--- src/rtl/fft_input_loader_pkg.sv ---
// Shared FFT definitions: frame geometry, RAM A banking and loader state encoding.
// fft_control imports the same package, so both blocks agree on the layout.
package fft_input_loader_pkg;

    localparam int unsigned FFT_N_PT       = 2048;
    localparam int unsigned FFT_BANKS      = 4;
    localparam int unsigned FFT_BANK_DEPTH = 512;
    localparam int unsigned FFT_CNT_W      = $clog2(FFT_N_PT);
    localparam int unsigned FFT_ADDR_W     = $clog2(FFT_BANK_DEPTH);
    localparam int unsigned FFT_BANK_W     = $clog2(FFT_BANKS);

    localparam logic [2:0] ST_IDLE    = 3'd0;
    localparam logic [2:0] ST_LOAD    = 3'd1;
    localparam logic [2:0] ST_KICK    = 3'd2;
    localparam logic [2:0] ST_WAIT_LO = 3'd3;
    localparam logic [2:0] ST_WAIT_HI = 3'd4;

    function automatic logic [FFT_BANKS-1:0] bank_onehot(input logic [FFT_BANK_W-1:0] bank);
        return FFT_BANKS'(1) << bank;
    endfunction

endpackage

--- src/rtl/fft_input_loader_if.sv ---
// Sample stream, RAM A write port and fft_control handshake of the input loader.
interface fft_input_loader_if #(
    parameter int DATA_W = 16
);

    logic [DATA_W-1:0]                                  iDATA_RE;
    logic [DATA_W-1:0]                                  iDATA_IM;
    logic                                               iVALID;
    logic                                               iSOP;
    logic                                               oREADY;
    logic [fft_input_loader_pkg::FFT_BANKS-1:0]         oWE;
    logic [fft_input_loader_pkg::FFT_ADDR_W-1:0]        oADDR_WR;
    logic [DATA_W-1:0]                                  oDATA_RE;
    logic [DATA_W-1:0]                                  oDATA_IM;
    logic                                               iFFT_RDY;
    logic                                               oSTART;
    logic                                               oFRAME_ERR;
    logic                                               oBUSY;

    modport master (
        output iDATA_RE, iDATA_IM, iVALID, iSOP, iFFT_RDY,
        input  oREADY, oWE, oADDR_WR, oDATA_RE, oDATA_IM, oSTART, oFRAME_ERR, oBUSY
    );

    modport slave (
        input  iDATA_RE, iDATA_IM, iVALID, iSOP, iFFT_RDY,
        output oREADY, oWE, oADDR_WR, oDATA_RE, oDATA_IM, oSTART, oFRAME_ERR, oBUSY
    );

endinterface

--- src/rtl/fft_input_loader.sv ---
// Loads one FFT frame of complex samples into the four RAM A banks, then kicks
// fft_control and waits for the transform to finish before accepting a new frame.
module fft_input_loader
    import fft_input_loader_pkg::*;
#(
    parameter int DATA_W = 16,
    parameter int N_PT   = FFT_N_PT
) (
    input  logic              iCLK,
    input  logic              iRESET,
    fft_input_loader_if.slave bus
);

    logic [2:0]             r_state;
    logic [FFT_CNT_W-1:0]   r_cnt;
    logic [FFT_BANKS-1:0]   r_we;
    logic [FFT_ADDR_W-1:0]  r_addr;
    logic [DATA_W-1:0]      r_data_re;
    logic [DATA_W-1:0]      r_data_im;
    logic                   r_start;
    logic                   r_frame_err;

    logic                   w_ready;
    logic                   w_accept;
    logic                   w_write;
    logic                   w_last;
    logic [FFT_CNT_W-1:0]   w_wr_idx;

    always_comb begin
        // Ready is gated by iFFT_RDY in every state so RAM A is untouched mid-transform.
        w_ready  = !iRESET && bus.iFFT_RDY && (r_state == ST_IDLE || r_state == ST_LOAD);
        w_accept = bus.iVALID && w_ready;
        w_write  = w_accept && (r_state == ST_LOAD || bus.iSOP);
        w_wr_idx = bus.iSOP ? '0 : r_cnt;
        w_last   = (r_state == ST_LOAD) && w_accept && !bus.iSOP
                   && (r_cnt == FFT_CNT_W'(N_PT - 1));
    end

    always_ff @(posedge iCLK) begin
        if (iRESET) begin
            r_state     <= ST_IDLE;
            r_cnt       <= '0;
            r_we        <= '0;
            r_addr      <= '0;
            r_data_re   <= '0;
            r_data_im   <= '0;
            r_start     <= 1'b0;
            r_frame_err <= 1'b0;
        end else begin
            r_we        <= w_write ? bank_onehot(w_wr_idx[FFT_CNT_W-1 -: FFT_BANK_W]) : '0;
            r_start     <= 1'b0;
            r_frame_err <= 1'b0;
            if (w_write) begin
                r_addr    <= w_wr_idx[FFT_ADDR_W-1:0];
                r_data_re <= bus.iDATA_RE;
                r_data_im <= bus.iDATA_IM;
            end

            case (r_state)
                ST_IDLE: begin
                    if (w_write) begin
                        r_cnt   <= FFT_CNT_W'(1);
                        r_state <= ST_LOAD;
                    end
                end
                ST_LOAD: begin
                    if (w_accept) begin
                        if (bus.iSOP) begin
                            // Resync: this sample becomes n=0 of a fresh frame.
                            r_cnt       <= FFT_CNT_W'(1);
                            r_frame_err <= (r_cnt != '0);
                        end else if (w_last) begin
                            r_cnt   <= '0;
                            r_state <= ST_KICK;
                        end else begin
                            r_cnt <= r_cnt + FFT_CNT_W'(1);
                        end
                    end
                end
                ST_KICK: begin
                    r_start <= 1'b1;
                    r_state <= ST_WAIT_LO;
                end
                ST_WAIT_LO: begin
                    if (!bus.iFFT_RDY) begin
                        r_state <= ST_WAIT_HI;
                    end
                end
                ST_WAIT_HI: begin
                    if (bus.iFFT_RDY) begin
                        r_state <= ST_IDLE;
                    end
                end
                default: begin
                    r_state <= ST_IDLE;
                end
            endcase
        end
    end

    assign bus.oREADY     = w_ready;
    assign bus.oWE        = r_we;
    assign bus.oADDR_WR   = r_addr;
    assign bus.oDATA_RE   = r_data_re;
    assign bus.oDATA_IM   = r_data_im;
    assign bus.oSTART     = r_start;
    assign bus.oFRAME_ERR = r_frame_err;
    assign bus.oBUSY      = (r_state != ST_IDLE);

endmodule

--- src/flat_wrapper.sv ---
// flat-port wrapper written by rule: the top's interface ports become plain ports
module fft_input_loader_flat import fft_input_loader_pkg::*;
#(
    parameter int DATA_W = 16,
    parameter int N_PT   = FFT_N_PT
)
  (iCLK, iRESET, bus_iDATA_RE, bus_iDATA_IM, bus_iVALID, bus_iSOP, bus_iFFT_RDY, bus_oREADY, bus_oWE, bus_oADDR_WR, bus_oDATA_RE, bus_oDATA_IM, bus_oSTART, bus_oFRAME_ERR, bus_oBUSY);
  fft_input_loader_if #(.DATA_W(DATA_W)) bus_i ();
  input  logic iCLK;
  input  logic iRESET;
  input wire logic [$bits(bus_i.iDATA_RE)-1:0] bus_iDATA_RE;
  input wire logic [$bits(bus_i.iDATA_IM)-1:0] bus_iDATA_IM;
  input wire logic [$bits(bus_i.iVALID)-1:0] bus_iVALID;
  input wire logic [$bits(bus_i.iSOP)-1:0] bus_iSOP;
  input wire logic [$bits(bus_i.iFFT_RDY)-1:0] bus_iFFT_RDY;
  output wire logic [$bits(bus_i.oREADY)-1:0] bus_oREADY;
  output wire logic [$bits(bus_i.oWE)-1:0] bus_oWE;
  output wire logic [$bits(bus_i.oADDR_WR)-1:0] bus_oADDR_WR;
  output wire logic [$bits(bus_i.oDATA_RE)-1:0] bus_oDATA_RE;
  output wire logic [$bits(bus_i.oDATA_IM)-1:0] bus_oDATA_IM;
  output wire logic [$bits(bus_i.oSTART)-1:0] bus_oSTART;
  output wire logic [$bits(bus_i.oFRAME_ERR)-1:0] bus_oFRAME_ERR;
  output wire logic [$bits(bus_i.oBUSY)-1:0] bus_oBUSY;
  assign bus_i.iDATA_RE = bus_iDATA_RE;
  assign bus_i.iDATA_IM = bus_iDATA_IM;
  assign bus_i.iVALID = bus_iVALID;
  assign bus_i.iSOP = bus_iSOP;
  assign bus_i.iFFT_RDY = bus_iFFT_RDY;
  assign bus_oREADY = bus_i.oREADY;
  assign bus_oWE = bus_i.oWE;
  assign bus_oADDR_WR = bus_i.oADDR_WR;
  assign bus_oDATA_RE = bus_i.oDATA_RE;
  assign bus_oDATA_IM = bus_i.oDATA_IM;
  assign bus_oSTART = bus_i.oSTART;
  assign bus_oFRAME_ERR = bus_i.oFRAME_ERR;
  assign bus_oBUSY = bus_i.oBUSY;
  fft_input_loader #(.DATA_W(DATA_W), .N_PT(N_PT)) u_core (.iCLK(iCLK), .iRESET(iRESET), .bus(bus_i));
endmodule
--- config.mk ---
export PLATFORM = ihp-sg13g2
export DESIGN_NAME = fft_input_loader_flat
export DESIGN_NICKNAME = d
export VERILOG_FILES = /design/src/rtl/fft_input_loader_pkg.sv /design/src/rtl/fft_input_loader_if.sv /design/src/rtl/fft_input_loader.sv /design/src/flat_wrapper.sv
export SDC_FILE = /design/constraint.sdc
export NUM_CORES = 1
export LEC_CHECK = 0
export BUFFER_PORTS_ARGS = -buffer_cell sg13g2_buf_2
export CAP_MARGIN = 20
export CORE_ASPECT_RATIO = 1.4
export CORE_MARGIN = 18
export CORE_UTILIZATION = 35
export CTS_CLUSTER_DIAMETER = 200
export CTS_CLUSTER_SIZE = 8
export DETAILED_ROUTE_END_ITERATION = 10
export HOLD_SLACK_MARGIN = 0.15
export PLACE_DENSITY = 0.55
export SLEW_MARGIN = 20
export SYNTH_ARGS = -nofsm -noshare
export SYNTH_HDL_FRONTEND = slang
export SYNTH_SLANG_ARGS = --single-unit
export TNS_END_PERCENT = 10
--- constraint.sdc ---
create_clock -name iCLK -period 1.6 [get_ports iCLK]
set_input_delay 0.16 -clock iCLK [delete_from_list [all_inputs] [get_ports iCLK]]
set_output_delay 0.16 -clock iCLK [all_outputs]
set_load 0.005 [all_outputs]
==> run_results.csv <==
group,metric,value,unit
die,core,0.0143,mm^2
synthesis,avgSynthCellArea,17.1,um^2
sta,fin_worst_skew,0.00532,ns
power,power.density,560,mW/mm^2
route,wirelength,11600,um
route,via_per_inst,5.25,
power,p_leak,460,nW
synthesis,ys_seq_area_share,58.0,%
worst_hold_path,hold_start,"bus_iVALID",
die,start_util,36.0,%
route,drtIter0Drc,135,
synthesis,ys_top_cells_by_area,"dfrbpq_1 (58%), nand2_1 (9.9%), a21oi_1 (6.7%)",
cells_and_area,post-route-util,54.2,%
global_route,grt_max_degree,17,
synthesis,synth_area,0.00515,mm^2
synthesis,synth_top_area_cell,"dfrbpq_1",
clock_tree,clock_latency,0.29,ns
cells_and_area,drive_gt1_share,20.6,%
sta,worstMarginPinSlew,0.292,ns
synthesis,synth_most_common_cell,"nand2_1",
critical_path,critPathMostFrequentCell,"buf_1",
route,final_antenna_net_count,0,
critical_path,crit_chain,"dlygate4sd3_1 -> buf_2 -> or2_1 -> nor3_2 -> buf_1 -> buf_1 -> nand2_1 -> a21oi_1",
die,taps,0,
synthesis,yosys.area.top_type_share,58.0,%
critical_path,worst-path-buf-inv,4,
place,hpwlAfterDp,8660,um
sta,drv_fanout,1,
clock_tree,cts_made_buffers,17,
critical_path,cp_slowest_stage_delay,0.36,ns
clock_tree,cts_buffer_depth,2,
global_route,grt_use_total,6.62,%
synthesis,syn_inst,301,
critical_path,worstSetupEndpointType,"flop",
die,ios,86,
status,outcome,"complete, but fails checks",
sta,setup_violations,0,
cells_and_area,stdcell_count,510,
global_route,grt_pass1_vias,2704,
critical_path,arrival,1.56,ns
clock_tree,htreeDepth,4,
critical_path,slowest_stage,"dlygate4sd3_1",
clock_tree,path_clk_slew,0.03,ns
route,vias,2677,
power,design_power_total,4.34,mW
clock_tree,cts_setup_buffers,0,
clock_tree,cts-root-buf,"buf_8",
critical_path,critPathMaxFanout,8,
cells_and_area,num-nets-final,546,
sta,max_slew_margin,88.4,%
critical_path,crit_start,"iRESET",
die,die-area,0.0249,mm^2
place,io_buffers,85,
synthesis,synth_flop_cell,"dfrbpq_1",
route,drc,0,
critical_path,cp_top_family,"buffers and inverters",
global_route,antenna_found_initial,0,
power,ir_drop,0.00724,V
route,drt_pass1_iterations,4,
place,gp_congestion,0.514,
die,num_rows,37,
critical_path,crit_required,1.77,ns
sta,hold_viol_final,0,
critical_path,start_kind,"input port",
sta,fin_crit,1.39,ns
synthesis,synth.distinct_cells,30,
synthesis,yosysWarnings,1,
sta,drv_slew,0,
sta,period_share,87.1,%
sta,rsz0062_at_grt,"no",
cells_and_area,synthToLayoutAreaGrowth,50.2,%
sta,clock.fmax,0.718,GHz
cells_and_area,fillers,811,
sta,setup-tns-final,0,ns
cells_and_area,antenna_cells,0,
die,fp.dieW,139,um
worst_hold_path,hold_class,"in -> reg",
synthesis,ys_ff_latch,61,
status,violations,"fanout limit",
die,die_h,180,um
clock_tree,cts.sinks,61,
critical_path,crit_type,"in -> reg",
critical_path,timing.rr.start,"u_core.r_state[0]$_SDFFE_PP0P_",
place,dp_cells,455,
global_route,grt_pass1_wl,17900,um
route,wl_per_cell,22.8,um
run,drv_cap,0,
synthesis,yosys-top-cells-count,"nand2_1 (70), dfrbpq_1 (61), a21oi_1 (38)",
clock_tree,cts_tree,"done",
global_route,overflow,0,
registers in the layout, summed over array words and instances (netlist names):
| signal | cells |
|---|---|
| u_core.bus.oDATA_IM | 16 |
| u_core.bus.oSTART | 1 |
| u_core.bus.oFRAME_ERR | 1 |
| u_core.bus.oWE | 4 |
| u_core.bus.oADDR_WR | 9 |
| u_core.r_cnt | 11 |
| u_core.r_state | 3 |
| u_core.bus.oDATA_RE | 16 |
layer usage:
metal | vias to the layer above | track usage, % | wire length, um
Metal3 | 49 | 9.71 | 4790
Metal2 | 1189 | 17.9 | 6470
Metal5 | - | 0 | 0
Metal4 | 0 | 0.0969 | 346
Metal1 | 1439 | - | -
tightest hold or removal path: stages:
cell and delay (ns):
buf_2 0.09, inv_1 0.08, nor4_1 0.08
layout by cell type, fill, tap and decap left out, types with 3 or more instances in the layout:
| master | instances |
|---|---|
| nor3_1 | 8 |
| and2_1 | 12 |
| nand3b_1 | 7 |
| nor4_1 | 5 |
| and4_1 | 3 |
| nand3_1 | 4 |
| and3_1 | 4 |
| nand4_1 | 8 |
| a21oi_1 | 38 |
| dfrbpq_1 | 61 |
| buf_16 | 16 |
| nand2_1 | 70 |
| nor2b_1 | 3 |
| o21ai_1 | 10 |
| buf_2 | 85 |
| dlygate4sd3_1 | 35 |
| a21o_1 | 9 |
| nor2_1 | 15 |
| or3_1 | 3 |
| nand2b_1 | 6 |
| a221oi_1 | 3 |
| buf_1 | 28 |
| tiehi | 61 |
| inv_1 | 8 |
cell type report:
class / instances / area, um^2 / area share (%)
multi-input combinational: 215 / 1970 / 25.5
clock buffer: 17 / 749 / 9.68
sequential: 61 / 2990 / 38.6
tie: 61 / 443 / 5.72
timing repair buffer: 148 / 1550 / 20.0
inverter: 5 / 27.2 / 0.351
clock inverter: 3 / 16.3 / 0.211
what timing repair did:
item	4_1_cts	5_1_grt
setup endpoints to repair	0	7
endpoints found under the hold margin	38	0
hold buffers	35	0
resized for setup	0	1
metrics by stage:
step | area [um^2] | worst slack [ns] | hold slack, ns
floorplan | 5590 | 0.473 | 0.219
global placement | 6400 | 0.200 | 0.287
detailed placement | 6400 | 0.146 | 0.287
CTS | 7740 | 0.0643 | 0.154
global route | 7740 | 0.0680 | 0.177
finish | 7740 | 0.207 | 0.167
final timing paths:
| check | endpoint | slack (ns) | depth (start not counted) |
|---|---|---|---|
| worst min register to register | u_core.bus.oDATA_RE[10]$_SDFFE_PP0P_ | 0.29 | 2 |
| worst max-delay path | u_core.bus.oDATA_IM[0]$_SDFFE_PP0P_ | 0.21 | 8 |
| worst max register to register | u_core.r_state[1]$_SDFFE_PP0P_ | 0.33 | 5 |
| worst min-delay path | u_core.bus.oWE[0]$_SDFF_PP0_ | 0.17 | 3 |
kinds of logic after synthesis:
kind of cell / Yosys count / synth area share, %
other: 1 / 0.141
buffers and inverters: 24 / 3.73
DFF: 61 / 58.0
and+or+nand+nor: 153 / 26.2
xor gates and xnor gates: 1 / 0.282
AOI/OAI and AO/OA: 61 / 11.7
power breakdown:
| part | internal [mW] | total [mW] | switching [mW] |
|---|---|---|---|
| registers | 2.09 | 2.10 | 0.00741 |
| logic | 0.101 | 0.188 | 0.0873 |
| clock network | 1.50 | 2.05 | 0.554 |
Note: power is estimated with default switching activity, not from simulation.
